==> config.mk <==
export PLATFORM = ihp-sg13g2
export DESIGN_NAME = foh_interp_datapath
export DESIGN_NICKNAME = d
export VERILOG_FILES = /design/src/rtl/foh_pkg.sv /design/src/rtl/foh_shift_engine.sv /design/src/rtl/foh_interp_datapath.sv
export SDC_FILE = /design/constraint.sdc
export NUM_CORES = 1
export LEC_CHECK = 0
export BUFFER_PORTS_ARGS = -buffer_cell sg13g2_buf_2
export CORE_AREA = 20 20 120 172
export DETAILED_ROUTE_END_ITERATION = 8
export DIE_AREA = 0 0 140 192
export PLACE_DENSITY = 0.86
export SLEW_MARGIN = 20
export SYNTH_ARGS = -nofsm -noshare
export SYNTH_HDL_FRONTEND = slang
export SYNTH_SLANG_ARGS = --single-unit
==> constraint.sdc <==
create_clock -name CLOCK -period 3.6 [get_ports CLOCK]
set_input_delay 0.18 -clock CLOCK [delete_from_list [all_inputs] [get_ports CLOCK]]
set_output_delay 0.18 -clock CLOCK [all_outputs]
set_load 0.03 [all_outputs]
==> src/rtl/foh_pkg.sv <==
// ============================================================================
// foh_pkg : shared codes, default widths and width helpers for the FOH datapath
// Revision: 1.0
// ============================================================================
`default_nettype none

package foh_pkg;

    localparam logic [2:0] REG_HOLD = 3'b000;
    localparam logic [2:0] REG_LOAD = 3'b001;

    localparam int DEF_DATA_W = 12;
    localparam int DEF_LOG2_N = 3;

    // Accumulator holds A*N plus up to N-1 slope steps, so it needs LOG2_N extra bits and a sign bit.
    function automatic int acc_width(input int data_w, input int log2_n);
        return data_w + log2_n + 1;
    endfunction

    function automatic int cnt_width(input int log2_n);
        return $clog2(log2_n + 1);
    endfunction

endpackage

`default_nettype wire

==> src/rtl/foh_shift_engine.sv <==
// ============================================================================
// foh_shift_engine : snapshots ACC, shifts it right by LOG2_N one bit per cycle
// and strobes the final value out.  Revision: 1.0
// ============================================================================
`default_nettype none

module foh_shift_engine
    import foh_pkg::*;
#(
    parameter int DATA_W = DEF_DATA_W,
    parameter int LOG2_N = DEF_LOG2_N
) (
    input  logic                                    CLOCK,
    input  logic                                    RESET,
    input  logic                                    start,
    input  logic signed [acc_width(DATA_W, LOG2_N)-1:0] acc_in,
    output logic [DATA_W-1:0]                       interp_out,
    output logic                                    interp_valid,
    output logic                                    shift_done
);

    localparam int ACC_W = acc_width(DATA_W, LOG2_N);
    localparam int CNT_W = cnt_width(LOG2_N);

    logic signed [ACC_W-1:0] r_shreg;
    logic [CNT_W-1:0]        r_cnt;
    logic [DATA_W-1:0]       r_out;
    logic                    r_pulse;
    logic signed [ACC_W-1:0] w_shifted;

    assign w_shifted = r_shreg >>> 1;

    // A new start always wins, which silently abandons any shift already in flight.
    always_ff @(posedge CLOCK) begin
        if (RESET) begin
            r_shreg <= '0;
            r_cnt   <= '0;
            r_out   <= '0;
            r_pulse <= 1'b0;
        end else if (start) begin
            r_shreg <= acc_in;
            r_cnt   <= CNT_W'(LOG2_N);
            r_pulse <= 1'b0;
        end else if (r_cnt != '0) begin
            r_shreg <= w_shifted;
            r_cnt   <= r_cnt - 1'b1;
            if (r_cnt == CNT_W'(1)) begin
                r_out   <= w_shifted[DATA_W-1:0];
                r_pulse <= 1'b1;
            end else begin
                r_pulse <= 1'b0;
            end
        end else begin
            r_pulse <= 1'b0;
        end
    end

    assign interp_out   = r_out;
    assign interp_valid = r_pulse;
    assign shift_done   = r_pulse;

endmodule

`default_nettype wire

==> src/rtl/foh_interp_datapath.sv <==
// ============================================================================
// foh_interp_datapath : A/B sample registers, slope D, accumulator and point
// counter for the first-order-hold interpolator.  Revision: 1.0
// ============================================================================
`default_nettype none

module foh_interp_datapath
    import foh_pkg::*;
#(
    parameter int DATA_W = DEF_DATA_W,
    parameter int LOG2_N = DEF_LOG2_N
) (
    input  logic              CLOCK,
    input  logic              RESET,
    input  logic [DATA_W-1:0] sample_in,
    input  logic [2:0]        RegA,
    input  logic [2:0]        RegB,
    input  logic [2:0]        RegC,
    input  logic              init_C,
    input  logic              interpolate_count_ENP,
    input  logic              sample_rdy,
    output logic [DATA_W-1:0] interp_out,
    output logic              interp_valid,
    output logic              shift_done,
    output logic              interpolate_count
);

    localparam int ACC_W = acc_width(DATA_W, LOG2_N);
    localparam logic [LOG2_N-1:0] c_k_max = '1;

    logic [DATA_W-1:0]       r_a;
    logic [DATA_W-1:0]       r_b;
    logic signed [DATA_W:0]  r_d;
    logic signed [ACC_W-1:0] r_acc;
    logic [LOG2_N-1:0]       r_k;
    logic signed [ACC_W-1:0] w_d_ext;
    logic signed [ACC_W-1:0] w_seed;

    assign w_d_ext = {{LOG2_N{r_d[DATA_W]}}, r_d};
    assign w_seed  = $signed({1'b0, r_a, {LOG2_N{1'b0}}});

    always_ff @(posedge CLOCK) begin
        if (RESET) begin
            r_a   <= '0;
            r_b   <= '0;
            r_d   <= '0;
            r_acc <= '0;
            r_k   <= '0;
        end else begin
            if (RegA == REG_LOAD) r_a <= sample_in;
            if (RegB == REG_LOAD) r_b <= sample_in;

            if (init_C) begin
                r_d <= $signed({1'b0, r_b}) - $signed({1'b0, r_a});
            end

            if (RegC == REG_LOAD) begin
                r_acc <= init_C ? w_seed : r_acc + w_d_ext;
            end

            // Clearing on init_C takes priority over counting.
            if (init_C) begin
                r_k <= '0;
            end else if (interpolate_count_ENP && (r_k != c_k_max)) begin
                r_k <= r_k + 1'b1;
            end
        end
    end

    assign interpolate_count = (r_k == c_k_max);

    foh_shift_engine #(
        .DATA_W (DATA_W),
        .LOG2_N (LOG2_N)
    ) u_shift_engine (
        .CLOCK        (CLOCK),
        .RESET        (RESET),
        .start        (sample_rdy),
        .acc_in       (r_acc),
        .interp_out   (interp_out),
        .interp_valid (interp_valid),
        .shift_done   (shift_done)
    );

endmodule

`default_nettype wire

==> results, run 1 <==
- In this run the post-CTS setup repair buffer count came out at 0.
- The worst setup skew after layout is ~0.0031 ns.
- The number of hold-slack violations in the final timing report came to 0.
- A synthesized cell averages ~14 um2.
- The clock sink count is 86.
- Combinational logic burns around 6.7% of the power.
- The port buffer count is 40.
- After technology mapping, the gate count stands at 666.
- The hold path startpoint is sample_in[5].
- The clock tree synthesis step divided the H-tree into 4 levels.
- In the global route stage, overall resource usage came out at a little under 9%.
- The number of buffers between clock root and the deepest sink is 2.
- The placed cell area is 0.0102 mm2.
- The core utilization of the finished layout is about three quarters.
- For the worst setup path, the data required time is 3.76 ns.
- The power per cell area is 226 mW/mm2.
- For this run, the number of Yosys warnings is 1.
- Headroom to the max-slew limit came out at between 80% and 90%.
- The number of filler instances in the final layout is roughly 670.
- The CTS clock-pin slew for the worst setup and hold paths is about 0.03 ns.
- The total negative slack is 0 ns.
- The clock period minus worst slack is around 2.1 ns.
- The layout overhead on the synthesized area is 17.3%.
- The mean number of vias per cell is 5.87.
- The analysis attributes to cell leakage a power of slightly below 300 nW.
- The number of max-fanout violations in the final report came to 1.
- Of all nets on the critical path, the largest fanout is 7.
- The tool flagged a number of max-cap violations equal to 0.
- STA classifies the critical path endpoint as a register.
- The number of violations reported at the end of detailed-routing iteration 0 is ~320.
- The count of inserted antenna diode cells is 0.
- By count the netlist is led by nand2_1 (109), a21oi_1 (102), dfrbpq_1 (86).
- Hold is met by 0.0635 ns.
- The number of gates resized after CTS is 0.
- The area share of the leading cell type in the synthesized netlist is between 40% and 50%.
- The launching element of the worst setup path is r_d[2]$_SDFFE_PP0P_.
- The number of well-tap cells placed is 0.
- After layout, the worst path uses 58.3% of the clock period.
- The clock network fraction of total power is between 30% and 40%.
- The congestion estimate from routability-driven global placement came to ~0.51.
- The final reports fail on max-fanout violations.
- The TritonCTS clock tree is built.
- STA classifies the critical path startpoint as a register.
- The measured slew at the worst slew-check pin is 0.392 ns.
- From left edge to right edge, the die measures about 140 um.
- The average wire per standard cell is approximately 20 um.
- Setup repair after global routing left no endpoint under its margin.
- Clock tree synthesis inserted a total of 17 buffers.
- The die area is ~0.027 mm2.
- By area the synthesized netlist is led by dfrbpq_1 (45%), a21oi_1 (9.9%), nand2_1 (8.4%), nor2_1 (5.6%), o21ai_1 (5.5%).
- The critical path is of the reg -> reg type.
- The first-pass GRT wire length is between 20000 and 30000 um.
- Summed over all layers, the global routing overflow is 0.
- The number of distinct library cells after synthesis is 31.
- Based on the critical path, the design can be clocked at up to around 480 MHz.
- The total iterations of the first detailed-routing run is 4.
- The worst endpoint data arrival time is between 2 and 2.5 ns.
- Setup violations remaining at the end of the flow were counted as 0.
- The floorplan has 39 rows.
- The number of pins with negative max-slew slack in the final report is 0.
- The number of buffers inserted by hold repair at cts is 0.
- Measured along the y axis, the die boundary spans between 150 and 200 um.
- The most area-hungry cell type in the Yosys netlist is dfrbpq_1.
- The number of vias after detailed routing is roughly 4700.
- In this run the power spent charging and discharging nets is ~420 uW.
- The HPWL after detailed placement is approximately 12000 um.
- The startpoint of the most critical register-to-register path is r_d[2]$_SDFFE_PP0P_.
- After detailed routing, the number of remaining DRC violations is 0.
- Entering global routing, the biggest net connects 17 pins.
- The initial utilization of the core area, before any placement, comes to a little under two thirds.
- The area of the core region is between 0.01 and 0.015 mm2.
- Of the total power, the share spent switching nets is between 15 and 20%.
- The number of global-route vias before repair is 4423.
- a little over 40 I/O pins were placed.
- The flow ran to the end, but the final reports show violations.
- The post-detailed-routing wire length is 16100 um.
- The sequential group share of total power is a little over half.
- Clock tree synthesis selected as its root buffer the cell buf_8.
- The clock latency on the worst-skew pair is approximately 0.29 ns.
- The total non-filler cell area in the finished layout is approximately 0.011 mm2.
- The worst-case IR drop observed on VDD is 0.00191 V.
- nand2_1 is the most common cell in the netlist.
- The number of synthesized register bits is 86.
- The internal portion of the total power is roughly 2.1 mW.
- The detail route stage leaves a number of antenna-violating nets equal to 0.
- The class of the most critical hold timing path is in -> reg.
- The sequential fraction of the synthesis area is ~45%.
- The main flop type after synthesis is dfrbpq_1.
- For this run, the post-layout net count is 825.
- The netlist area before placement is around 0.0094 mm2.
- The number of antenna violations at the first check in global routing was 0.
- Of the cells placed in the final design, the portion with a size suffix greater than 1 is ~7.7%.
==> worst max-delay path, cell delays in order (launching register included) <==
cell and delay, ns:
dfrbpq_1 0.26, a22oi_1 0.13, nor3_1 0.13, a221oi_1 0.12, o21ai_1 0.26, a221oi_1 0.16
o21ai_1 0.15, nand3_1 0.29, nor4_1 0.27, a221oi_1 0.10, o21ai_1 0.11
==> metal layers <==
metal | vias to the layer above | GRT usage (%) | routed length (um)
Metal1 | 2502 | - | -
Metal2 | 2059 | 25.6 | 9470
Metal3 | 174 | 10.8 | 5730
Metal4 | 2 | 0.210 | 908
Metal5 | - | 0 | 25
==> cell usage in the layout, fill, tap and decap left out, drive strengths merged <==
| cell type | n |
|---|---|
| nand2 | 110 |
| a21oi | 104 |
| buf | 98 |
| dfrbpq | 86 |
| tiehi | 86 |
| nor2 | 74 |
| o21ai | 57 |
| inv | 33 |
| nor3 | 25 |
| nand2b | 19 |
| nor2b | 18 |
| xnor2 | 16 |
| nor4 | 11 |
| nand3 | 11 |
| and2 | 10 |
| xor2 | 10 |
| a22oi | 10 |
| a221oi | 9 |
| mux2 | 5 |
| a21o | 4 |
| and3 | 3 |
| nand3b | 3 |
| or3 | 2 |
| or2 | 2 |
| nand4 | 1 |
==> kinds of logic (layout without fill, tap and decap cells) <==
logic type | Yosys count | after routing | synth area share (%)
other | 1 | 86 | 0.0773
AND/OR/NAND/NOR | 289 | 289 | 25.0
AO/OA/AOI/OAI | 184 | 184 | 18.8
flip-flops | 86 | 86 | 44.9
multiplexers | 5 | 5 | 0.986
XOR/XNOR | 26 | 26 | 4.02
buffers and inverters | 75 | 131 | 6.25
==> flip-flops by register name, summed over array words and instances, names as in the netlist <==
register / cells
u_shift_engine.r_cnt: 2
u_shift_engine.r_shreg: 15
r_acc: 16
r_d: 13
r_b: 12
r_k: 3
u_shift_engine.interp_out: 12
u_shift_engine.interp_valid: 1
r_a: 12
==> final cells by class <==
cell class	instances	area [um2]	area share [%]
inverters	23	125	1.14
clock buffers	17	749	6.81
flip-flops and latches	86	4210	38.3
clock inverters	10	54.4	0.495
tie cells	86	624	5.67
multi-input cells	504	4580	41.6
repair buffers	81	660	6.00
==> power by group through the flow <==
stage                     combinational, mW  clock [mW]  sequential, mW
after floorplan                       0.133           0            1.35
after global placement                0.156           0            1.36
after detailed placement              0.162           0            1.36
after CTS                             0.164       0.987            1.35
after global routing                  0.188        1.03            1.35
final                                 0.166       0.968            1.35
==> metrics by stage <==
stage | power, mW | std cells | worst slack (ns)
3_3_place_gp | 1.52 | 780 | 1.69
5_1_grt | 2.57 | 807 | 1.29
2_1_floorplan | 1.48 | 751 | 1.93
6_report | 2.48 | 807 | 1.50
4_1_cts | 2.50 | 807 | 1.57
3_5_place_dp | 1.52 | 780 | 1.59
==> final timing paths <==
check,end,slack (ns),cells past startpoint
worst min-delay path,r_a[5]$_SDFFE_PP0P_,0.06,3
worst min register to register,u_shift_engine.interp_out[9]$_SDFFE_PP0P_,0.29,2
worst max-delay path,r_acc[14]$_SDFFE_PP0P_,1.50,10
worst max register to register,r_acc[14]$_SDFFE_PP0P_,1.50,10
(Power assumes the default switching activity.)
==> inputs of run 2 (changes only) <==
--- a/config.mk
+++ b/config.mk
@@ -6,10 +6,10 @@
 export NUM_CORES = 1
 export LEC_CHECK = 0
 export BUFFER_PORTS_ARGS = -buffer_cell sg13g2_buf_2
-export CORE_AREA = 20 20 120 172
+export CORE_AREA = 20 20 128 184
 export DETAILED_ROUTE_END_ITERATION = 8
-export DIE_AREA = 0 0 140 192
-export PLACE_DENSITY = 0.86
+export DIE_AREA = 0 0 148 204
+export PLACE_DENSITY = 0.78
 export SLEW_MARGIN = 20
 export SYNTH_ARGS = -nofsm -noshare
 export SYNTH_HDL_FRONTEND = slang
==> constraint.sdc (replaced) <==
create_clock -name CLOCK -period 1.7 [get_ports CLOCK]
set_input_delay 0.085 -clock CLOCK [delete_from_list [all_inputs] [get_ports CLOCK]]
set_output_delay 0.085 -clock CLOCK [all_outputs]
set_load 0.03 [all_outputs]
==> run 2 against run 1 <==
The flow finishes with violations (max-fanout violations, negative setup slack); maximum frequency is 20% higher; global-route usage decreased by 0.87 points; combinational power increased to 2.5 times the previous value; critical path type unchanged; flip-flop and latch count unchanged; routed wire length up 8.2%; hold slack improved by 0.024 ns.
==> results, run 2 (synthesized netlist as in run 1, its figures left out) <==
- Counting along the longest clock path gives a buffer depth of 2.
- The area occupied by registers is approximately 0.0042 mm2.
- Once layout is done, the placed cells without fillers occupy around 0.012 mm2.
- The ratio of cells with drive above 1 in the final layout is between 10% and 20%.
- The launching element of the worst setup path is r_a[0]$_SDFFE_PP0P_.
- In this run the tightest slew margin relative to its limit is between 80% and 90%.
- The total negative slack is -0.129 ns.
- For this run, the slowest stage of the critical path takes approximately 0.22 ns.
- After detailed placement, the total cell area comes to between 0.01 and 0.015 mm2.
- The endpoint of the worst setup timing path is r_d[12]$_SDFFE_PP0P_.
- Leaving out fill and tap cells, the most frequent cell in the layout is nand2_1.
- The count of inserted antenna diode cells is 0.
- The number of antenna violations at the first check in global routing came to 0.
- Leaving out fill and tap cells, the most frequent cells in the layout are nand2_1 (109), a21oi_1 (99), tiehi (86).
- Together, buffers and inverters on the worst path number 3.
- Relative to the synthesized area, the layout overhead comes to 25.3%.
- The final worst slack is -0.0556 ns.
- The overall overflow remaining after global route is 0.
- Clock tree synthesis inserted a total of 17 buffers.
- In this run switching power makes up approximately 17% of total power.
- Counting cells, the worst reg-to-reg path comes to 13.
- Entering global routing, the biggest net connects 17 pins.
- The worst hold margin is between 0.08 and 0.09 ns.
- The flow ran to the end, but the final reports show violations.
- The internal power contribution is 4.41 mW.
- The cell count after placement is 807.
- The number of well-tap cells placed is 0.
- The number of hold-slack violations in the final timing report is 0.
- Pin placement for this block handled 41 I/O pins.
- The post-detailed-routing wire length is about 17000 um.
- The clock reaches the later pin of the worst-skew pair after around 0.30 ns.
- Setup repair after global routing could not meet its margin everywhere.
- Max-cap violations in this run came to 0.
- The clock arrives with ~0.011 ns of skew.
- In this run the power spent charging and discharging nets is about 930 uW.
- The class of the most critical hold timing path is in -> reg.
- Among all stages on the critical path, the largest delay is contributed by a221oi_1.
- Summing internal, switching and leakage power gives 5.35 mW.
- The TritonCTS clock tree is built.
- During placement, the flow inserted port buffers numbering 40.
- For the worst setup path, the data required time is 1.87 ns.
- Setup violations remaining at the end of the flow were counted as 4.
- The endpoint of the worst-slack reg-to-reg timing path is r_d[12]$_SDFFE_PP0P_.
- The worst ir drop on vdd is 0.0114 V.
- The internal reg-to-reg setup slack is -0.06 ns.
- The number of global-route vias before repair was about 4600.
- After floorplanning, the core was sized to cover 0.0171 mm2.
- The final weighted congestion in routability-driven placement is around 0.52.
- The CTS clock-pin slew for the worst setup and hold paths is about 0.030 ns.
- The analysis attributes to cell leakage a power of slightly below 400 nW.
- The worst endpoint data arrival time is between 1.5 and 2 ns.
- The multi-input combinational cell area is 0.00469 mm2.
- The type of element capturing the critical path is a register.
- The number of pins with negative max-slew slack in the final report was 0.
- In this run the critical register-to-register path is launched from r_a[0]$_SDFFE_PP0P_.
- The checks that failed: max-fanout violations, negative setup slack.
- For this block, the via count after detailed routing is 4981.
- The maximum achievable frequency is 570 MHz.
- After the first detailed-routing iteration, the DRC count stood at around 300.
- The HPWL after detailed placement is approximately 13000 um.
- The share of total power dissipated in combinational logic is 7.8%.
- The number of non-filler instances in the completed layout is slightly below 900.
- The largest fanout on the critical path is 4.
- The floorplan step defined a die boundary enclosing between 0.03 and 0.04 mm2.
- The total DRC errors in the routed layout is 0.
- The worst setup path is launched from a register.
- The total iterations of the first detailed-routing run is 4.
- After floorplanning, the core was divided into between 40 and 50 placement rows.
- The final period utilization is 103%.
- Once the floorplan was initialized, standard cells occupied ~55% of the core.
- The number of instances on the worst hold path is 4.
- The number of nets in the layout is a little under 900.
- The measured slew at the worst slew-check pin is roughly 0.39 ns.
- The global-route usage over all layers is between 7 and 8%.
- The register with the most flip-flops in the layout has 16 of them.
- The die boundary width is approximately 150 um.
- Among the stages of the critical path, the cell type that occurs most often is o21ai_1.
- The average wire per standard cell is between 20 and 25 um.
- The number of max-fanout violations in the final report came to 1.
- The critical path crosses 13 cells after its start point.
- The number of filler instances in the final layout is between 800 and 900.
- The tree is rooted in a buf_8.
- Power spread over the standard cell area amounts to 455 mW/mm2.
- The largest delay contributor family on the critical path is compound AO/OA/AOI/OAI gates.
- The clock network burns between 30 and 40% of the power.
- More flip-flops sit in one register than any other, and that register is r_acc.
- The clock net in this run drives a total of 86 sinks.
- The type of the setup path with the least slack is reg -> reg.
- The residual antenna-violating net count after detailed routing is 0.
- The clock period minus worst slack is roughly 1.8 ns.
- The signal on the critical path passes through nor2b_2 > buf_1 > a221oi_1 > o21ai_1 > o21ai_1 > buf_2 > a221oi_1 > buf_2 > nor4_2 > o21ai_1 > and2_2 > o21ai_1 > a221oi_1.
- The deepest level of the CTS H-tree is 4.
- In the routed layout, each cell is associated on average with a via count of between 5 and 6.
- Sequential cells burn between 50 and 60% of the power.
- The largest registers in the layout are r_acc (16), u_shift_engine.r_shreg (15), r_d (13).
- The vertical extent of the die is slightly above 200 um.
- The first-pass GRT wire length is 27400 um.
-- run 2: cell count changes in the layout (fill, tap and decap cells not counted), moves of 3 or more --
cell	before	now
nor3_1	25	21
buf_1	41	78
nor2b_2	0	5
dfrbpq_1	86	77
buf_2	40	46
a21oi_1	102	99
dlygate4sd3_1	0	18
nor4_2	0	3
nor3_2	0	4
a21oi_2	2	5
nor2b_1	18	13
nor4_1	11	8
dfrbpq_2	0	9
-- run 2: what timing repair did --
action | 4_1_cts | 5_1_grt
hold buffers | 18 | 0
resized for setup | 5 | 25
gates cloned | 0 | 0
endpoints found under the hold margin | 28 | 0
setup endpoints to repair | 6 | 12
pin swaps | 5 | 27
setup buffers | 4 | 13
-- run 2: worst reg2reg max path, delay by kind of cell, from the launching register on --
kind	cells	stage delay [ns]
simple gates	3	0.34
flops	1	0.18
buf+inv	3	0.31
compound gates	7	0.80
-- run 2: cell type report --
cell class                 count  share of cell area, %
clock inverter                10                  0.463
inverter                      23                   1.06
multi-input combinational    504                   39.9
timing repair buffer         143                   11.0
clock buffer                  17                   6.37
sequential                    86                   36.0
tie                           86                   5.31
-- run 2: worst min path at each step --
stage / from / endpoint
after floorplan: sample_in[0] / r_a[0]$_SDFFE_PP0P_
after CTS: RegA[0] / r_a[9]$_SDFFE_PP0P_
after global routing: RegA[0] / r_a[8]$_SDFFE_PP0P_
final: RegA[0] / r_a[8]$_SDFFE_PP0P_
after global placement: sample_in[4] / r_b[4]$_SDFFE_PP0P_
after detailed placement: sample_in[8] / r_a[8]$_SDFFE_PP0P_
-- run 2: stage by stage --
stage | utilization [%] | setup WS (ns)
2_1_floorplan | - | 0.0299
3_3_place_gp | 60.9 | -0.00734
3_5_place_dp | 60.9 | -0.0603
4_1_cts | 67.7 | 0.00125
5_1_grt | 68.9 | -0.175
6_report | 68.9 | -0.0556
-- run 2: metal layers --
metal | up-vias | global-route usage (%) | routed length (um)
Metal1 | 2628 | - | -
Metal2 | 2166 | 22.3 | 10100
Metal5 | - | 0 | 0
Metal3 | 187 | 10.2 | 6350
Metal4 | 0 | 0.0607 | 1040
-- run 2: power by group through the flow --
stage	logic [mW]	clock network, mW	registers (mW)
2_1_floorplan	0.282	0	2.86
3_3_place_gp	0.347	0	2.88
3_5_place_dp	0.358	0	2.88
4_1_cts	0.387	2.11	2.85
5_1_grt	0.461	2.18	2.86
6_report	0.415	2.07	2.86
==> inputs of run 3 (changes only) <==
==> constraint.sdc (replaced) <==
create_clock -name CLOCK -period 1.7 [get_ports CLOCK]
set_input_delay 0.255 -clock CLOCK [delete_from_list [all_inputs] [get_ports CLOCK]]
set_output_delay 0.255 -clock CLOCK [all_outputs]
set_load 0.03 [all_outputs]
==> run 3 against run 2 <==
Critical path depth is 1 lower; via count is 1.4% lower; routed wire length is 2.1% lower; sequential share of layout area is 0.75 points higher; largest cell class unchanged; largest power group unchanged; maximum frequency up 0.23%; flip-flop and latch count stayed put; the flow still finishes with violations (max-fanout violations, negative setup slack); first-iteration DRC count is 8.1% higher; core utilization fell by 1.5 points; critical path type unchanged; clock skew shrank 0.0055 ns.
==> results, run 3 (synthesized netlist as in run 1, its figures left out) <==
- The flow ran to the end, but the final reports show violations.
- The checks that failed: max-fanout violations, negative setup slack.
- The nature of the critical path startpoint is a register.
- The number of filler instances in the final layout is 870.
- The number of pins with negative max-slew slack in the final report was 0.
- The number of instances on the worst hold path is 3.
- The internal portion of the total power is about 4.4 mW.
- The number of max-fanout violations in the final report is 1.
- The HPWL after detailed placement is 12700 um.
- The CTS clock-pin slew for the worst setup and hold paths is approximately 0.030 ns.
- The clock period minus worst slack is approximately 1.8 ns.
- VDD sags by at most ~0.0054 V.
- Along the worst path, the maximum fanout reaches 4.
- The port buffer count is 40.
- Once the floorplan was initialized, standard cells occupied between 50% and 60% of the core.
- The number of nets in the layout is 875.
- The endpoint of the worst-slack reg-to-reg timing path is r_d[11]$_SDFFE_PP0P_.
- Grouping stages by cell kind, the critical path spends the most delay in simple AND/OR/NAND/NOR gates.
- The delay of the slowest critical-path stage is 0.25 ns.
- The overall overflow remaining after global route is 0.
- TritonCTS built the clock tree.
- The standard-cell row count is 42.
- The launching element of the worst setup path is r_a[0]$_SDFFE_PP0P_.
- During I/O placement, the number of pins put on the boundary was ~40.
- In this run the power density over the cells is approximately 460 mW/mm2.
- The commonest non-fill, non-tap cell in the layout is nand2_1.
- Global routing used 7.74% of the available tracks across all layers.
- The worst hold margin is 0.134 ns.
- The die covers ~0.030 mm2.
- The number of antenna violations at the first check in global routing is 0.
- The master cell of the clock root buffer is buf_8.
- The switching power as a share of total power is approximately 17%.
- For this design the total switching power over the nets is roughly 930 uW.
- In the post-route analysis, the smallest setup slack over all paths is -0.0516 ns.
- The critical path goes through nor2b_2 > a21oi_2 > buf_1 > nor4_1 > nor2_1 > a221oi_1 > nor4_1 > o21ai_1 > and2_2 > buf_1 > and3_1 > nor3_2.
- The final weighted congestion in routability-driven placement is 0.525.
- The die boundary width is between 100 and 150 um.
- Summing internal, switching and leakage power gives roughly 5.3 mW.
- In the layout the commonest cells are nand2_1 (109), a21oi_1 (99), tiehi (86).
- The count of inserted antenna diode cells is 0.
- The number of vias after detailed routing is approximately 4900.
- The count of nets left with antenna violations once routing finished came out at 0.
- The final critical path takes up 103% of the cycle.
- The clock latency on the worst-skew pair is 0.30 ns.
- In this run the critical register-to-register path is launched from r_a[0]$_SDFFE_PP0P_.
- Combinational logic is responsible for between 7 and 8% of the overall power.
- The data required time of the worst path is 1.88 ns.
- The placed cell area is approximately 0.010 mm2.
- The min-delay analysis places its worst path in the category in -> reg.
- The number of buffers and inverters on the critical path is 2.
- The deepest level of the CTS H-tree is 4.
- For this run, the top clock speed supported by timing is ~570 MHz.
- The first-pass GRT wire length is roughly 27000 um.
- In this run, the clock network consumes between 30% and 40% of the power.
- Headroom to the max-slew limit came out at 88.7%.
- Setup repair after global routing could not meet its margin everywhere.
- The post-detailed-routing wire length is roughly 17000 um.
- After detailed routing, the average wire length per cell comes to about 20 um.
- The ratio of cells with drive above 1 in the final layout is approximately 11%.
- The hold path startpoint is sample_in[1].
- The cell type of the slowest stage on the worst timing path is a221oi_1.
- The number of hold-slack violations in the final timing report is 0.
- In this run the vertical extent of the chip is about 200 um.
- The worst setup path is of the reg -> reg kind.
- The reported leakage power is between 400 and 500 nW.
- The number of buffers inserted during clock tree synthesis is 17.
- The largest registers in the layout are r_acc (16), u_shift_engine.r_shreg (15), r_d (13).
- The number of buffers between clock root and the deepest sink is 2.
- The area of the core region is 0.0171 mm2.
- The sequential group share of total power is around 54%.
- The total DRC errors in the routed layout is 0.
- The measured slew at the worst slew-check pin is 0.283 ns.
- The worst hold path terminates at r_a[1]$_SDFFE_PP0P_.
- STA classifies the critical path endpoint as a register.
- The flip-flop count of the largest register after layout is 16.
- The number of global-route vias before repair is 4564.
- Data on the critical path arrives at its endpoint at about 1.9 ns.
- After routing the design area is around 0.012 mm2.
- For this floorplan the total number of well-tap instances is 0.
- The pre-antenna-repair detailed-routing pass consisted of 4 iterations.
- The internal reg-to-reg setup slack is -0.05 ns.
- Relative to the synthesized area, the layout overhead comes to 22.6%.
- The largest register by flop count is r_acc.
- The number of violations reported at the end of detailed-routing iteration 0 is between 300 and 400.
- Max-cap violations in this run came to 0.
- Between clock sinks in the finished design, the worst skew comes to around 0.0055 ns.
- Buffers inserted to repair hold after CTS numbered 0.
- The mean number of vias per cell is approximately 5.7.
- The clock drives 86 sinks.
- Entering global routing, the biggest net connects 17 pins.
- For the worst flop-to-flop path, the logic depth is 12.
- The total setup violations reported at the end of the flow is 6.
## run 3: cell types whose count changed in the layout (fill, tap and decap cells not counted), moves of 2 or more
cell	change
dfrbpq_1	+3
dfrbpq_2	-3
dlygate4sd3_1	-18
buf_1	+7
nor3_1	-2
nor3_2	+2
## run 3: through the flow
step	setup TNS, ns	std cells	util (%)	setup slack (ns)
floorplan	0	751	-	0.0299
global placement	-0.00524	812	61.1	-0.00524
detailed placement	-0.293	812	61.1	-0.0848
CTS	-0.0229	842	66.1	-0.0122
global route	-1.09	857	67.4	-0.173
finish	-0.194	857	67.4	-0.0516
## run 3: how the worst max path moves through the flow
stage,end,slack (ns),cells past startpoint
after detailed placement,r_acc[15]$_SDFFE_PP0P_,-0.08,10
after floorplan,r_acc[15]$_SDFFE_PP0P_,0.03,12
after global placement,r_acc[15]$_SDFFE_PP0P_,-0.005,10
after global routing,r_acc[11]$_SDFFE_PP0P_,-0.17,12
final,r_d[11]$_SDFFE_PP0P_,-0.05,12
after CTS,r_acc[15]$_SDFFE_PP0P_,-0.01,12
## run 3: worst reg2reg max path: cells and delay by family (launching register included)
| kind | cells | stage delay (ns) |
|---|---|---|
| buffers and inverters | 2 | 0.18 |
| AND/OR/NAND/NOR | 7 | 0.84 |
| flip-flops | 1 | 0.18 |
| AO/OA/AOI/OAI | 3 | 0.44 |
## run 3: routing by layer
| layer | track usage, % | routed length [um] | part of all wire (%) | vias up |
|---|---|---|---|---|
| Metal4 | 0.258 | 882 | 5.2 | 2 |
| Metal3 | 10.1 | 6300 | 37 | 154 |
| Metal1 | - | - | - | 2606 |
| Metal2 | 22.0 | 9890 | 58 | 2147 |
| Metal5 | 0 | 21 | 0.12 | - |
## run 3: layout make-up
class | instances | area (um2) | share of cell area, %
multi-input cells | 504 | 4690 | 40.8
flip-flops and latches | 86 | 4220 | 36.7
repair buffers | 131 | 1040 | 9.03
clock buffers | 17 | 749 | 6.51
tie cells | 86 | 624 | 5.42
inverters | 23 | 127 | 1.10
clock inverters | 10 | 54.4 | 0.473
## run 3: power by group through the flow
stage	clock network (mW)	registers, mW	logic (mW)
4_1_cts	2.12	2.85	0.365
3_5_place_dp	0	2.88	0.362
3_3_place_gp	0	2.88	0.349
6_report	2.07	2.86	0.396
2_1_floorplan	0	2.86	0.282
5_1_grt	2.20	2.86	0.441
## run 3: repair_timing
action,CTS,global route
gates resized for setup,3,27
endpoints found under the setup margin,9,12
endpoints found under the hold margin,0,0
setup buffers,3,15
pin swaps,4,25
cloned,0,0
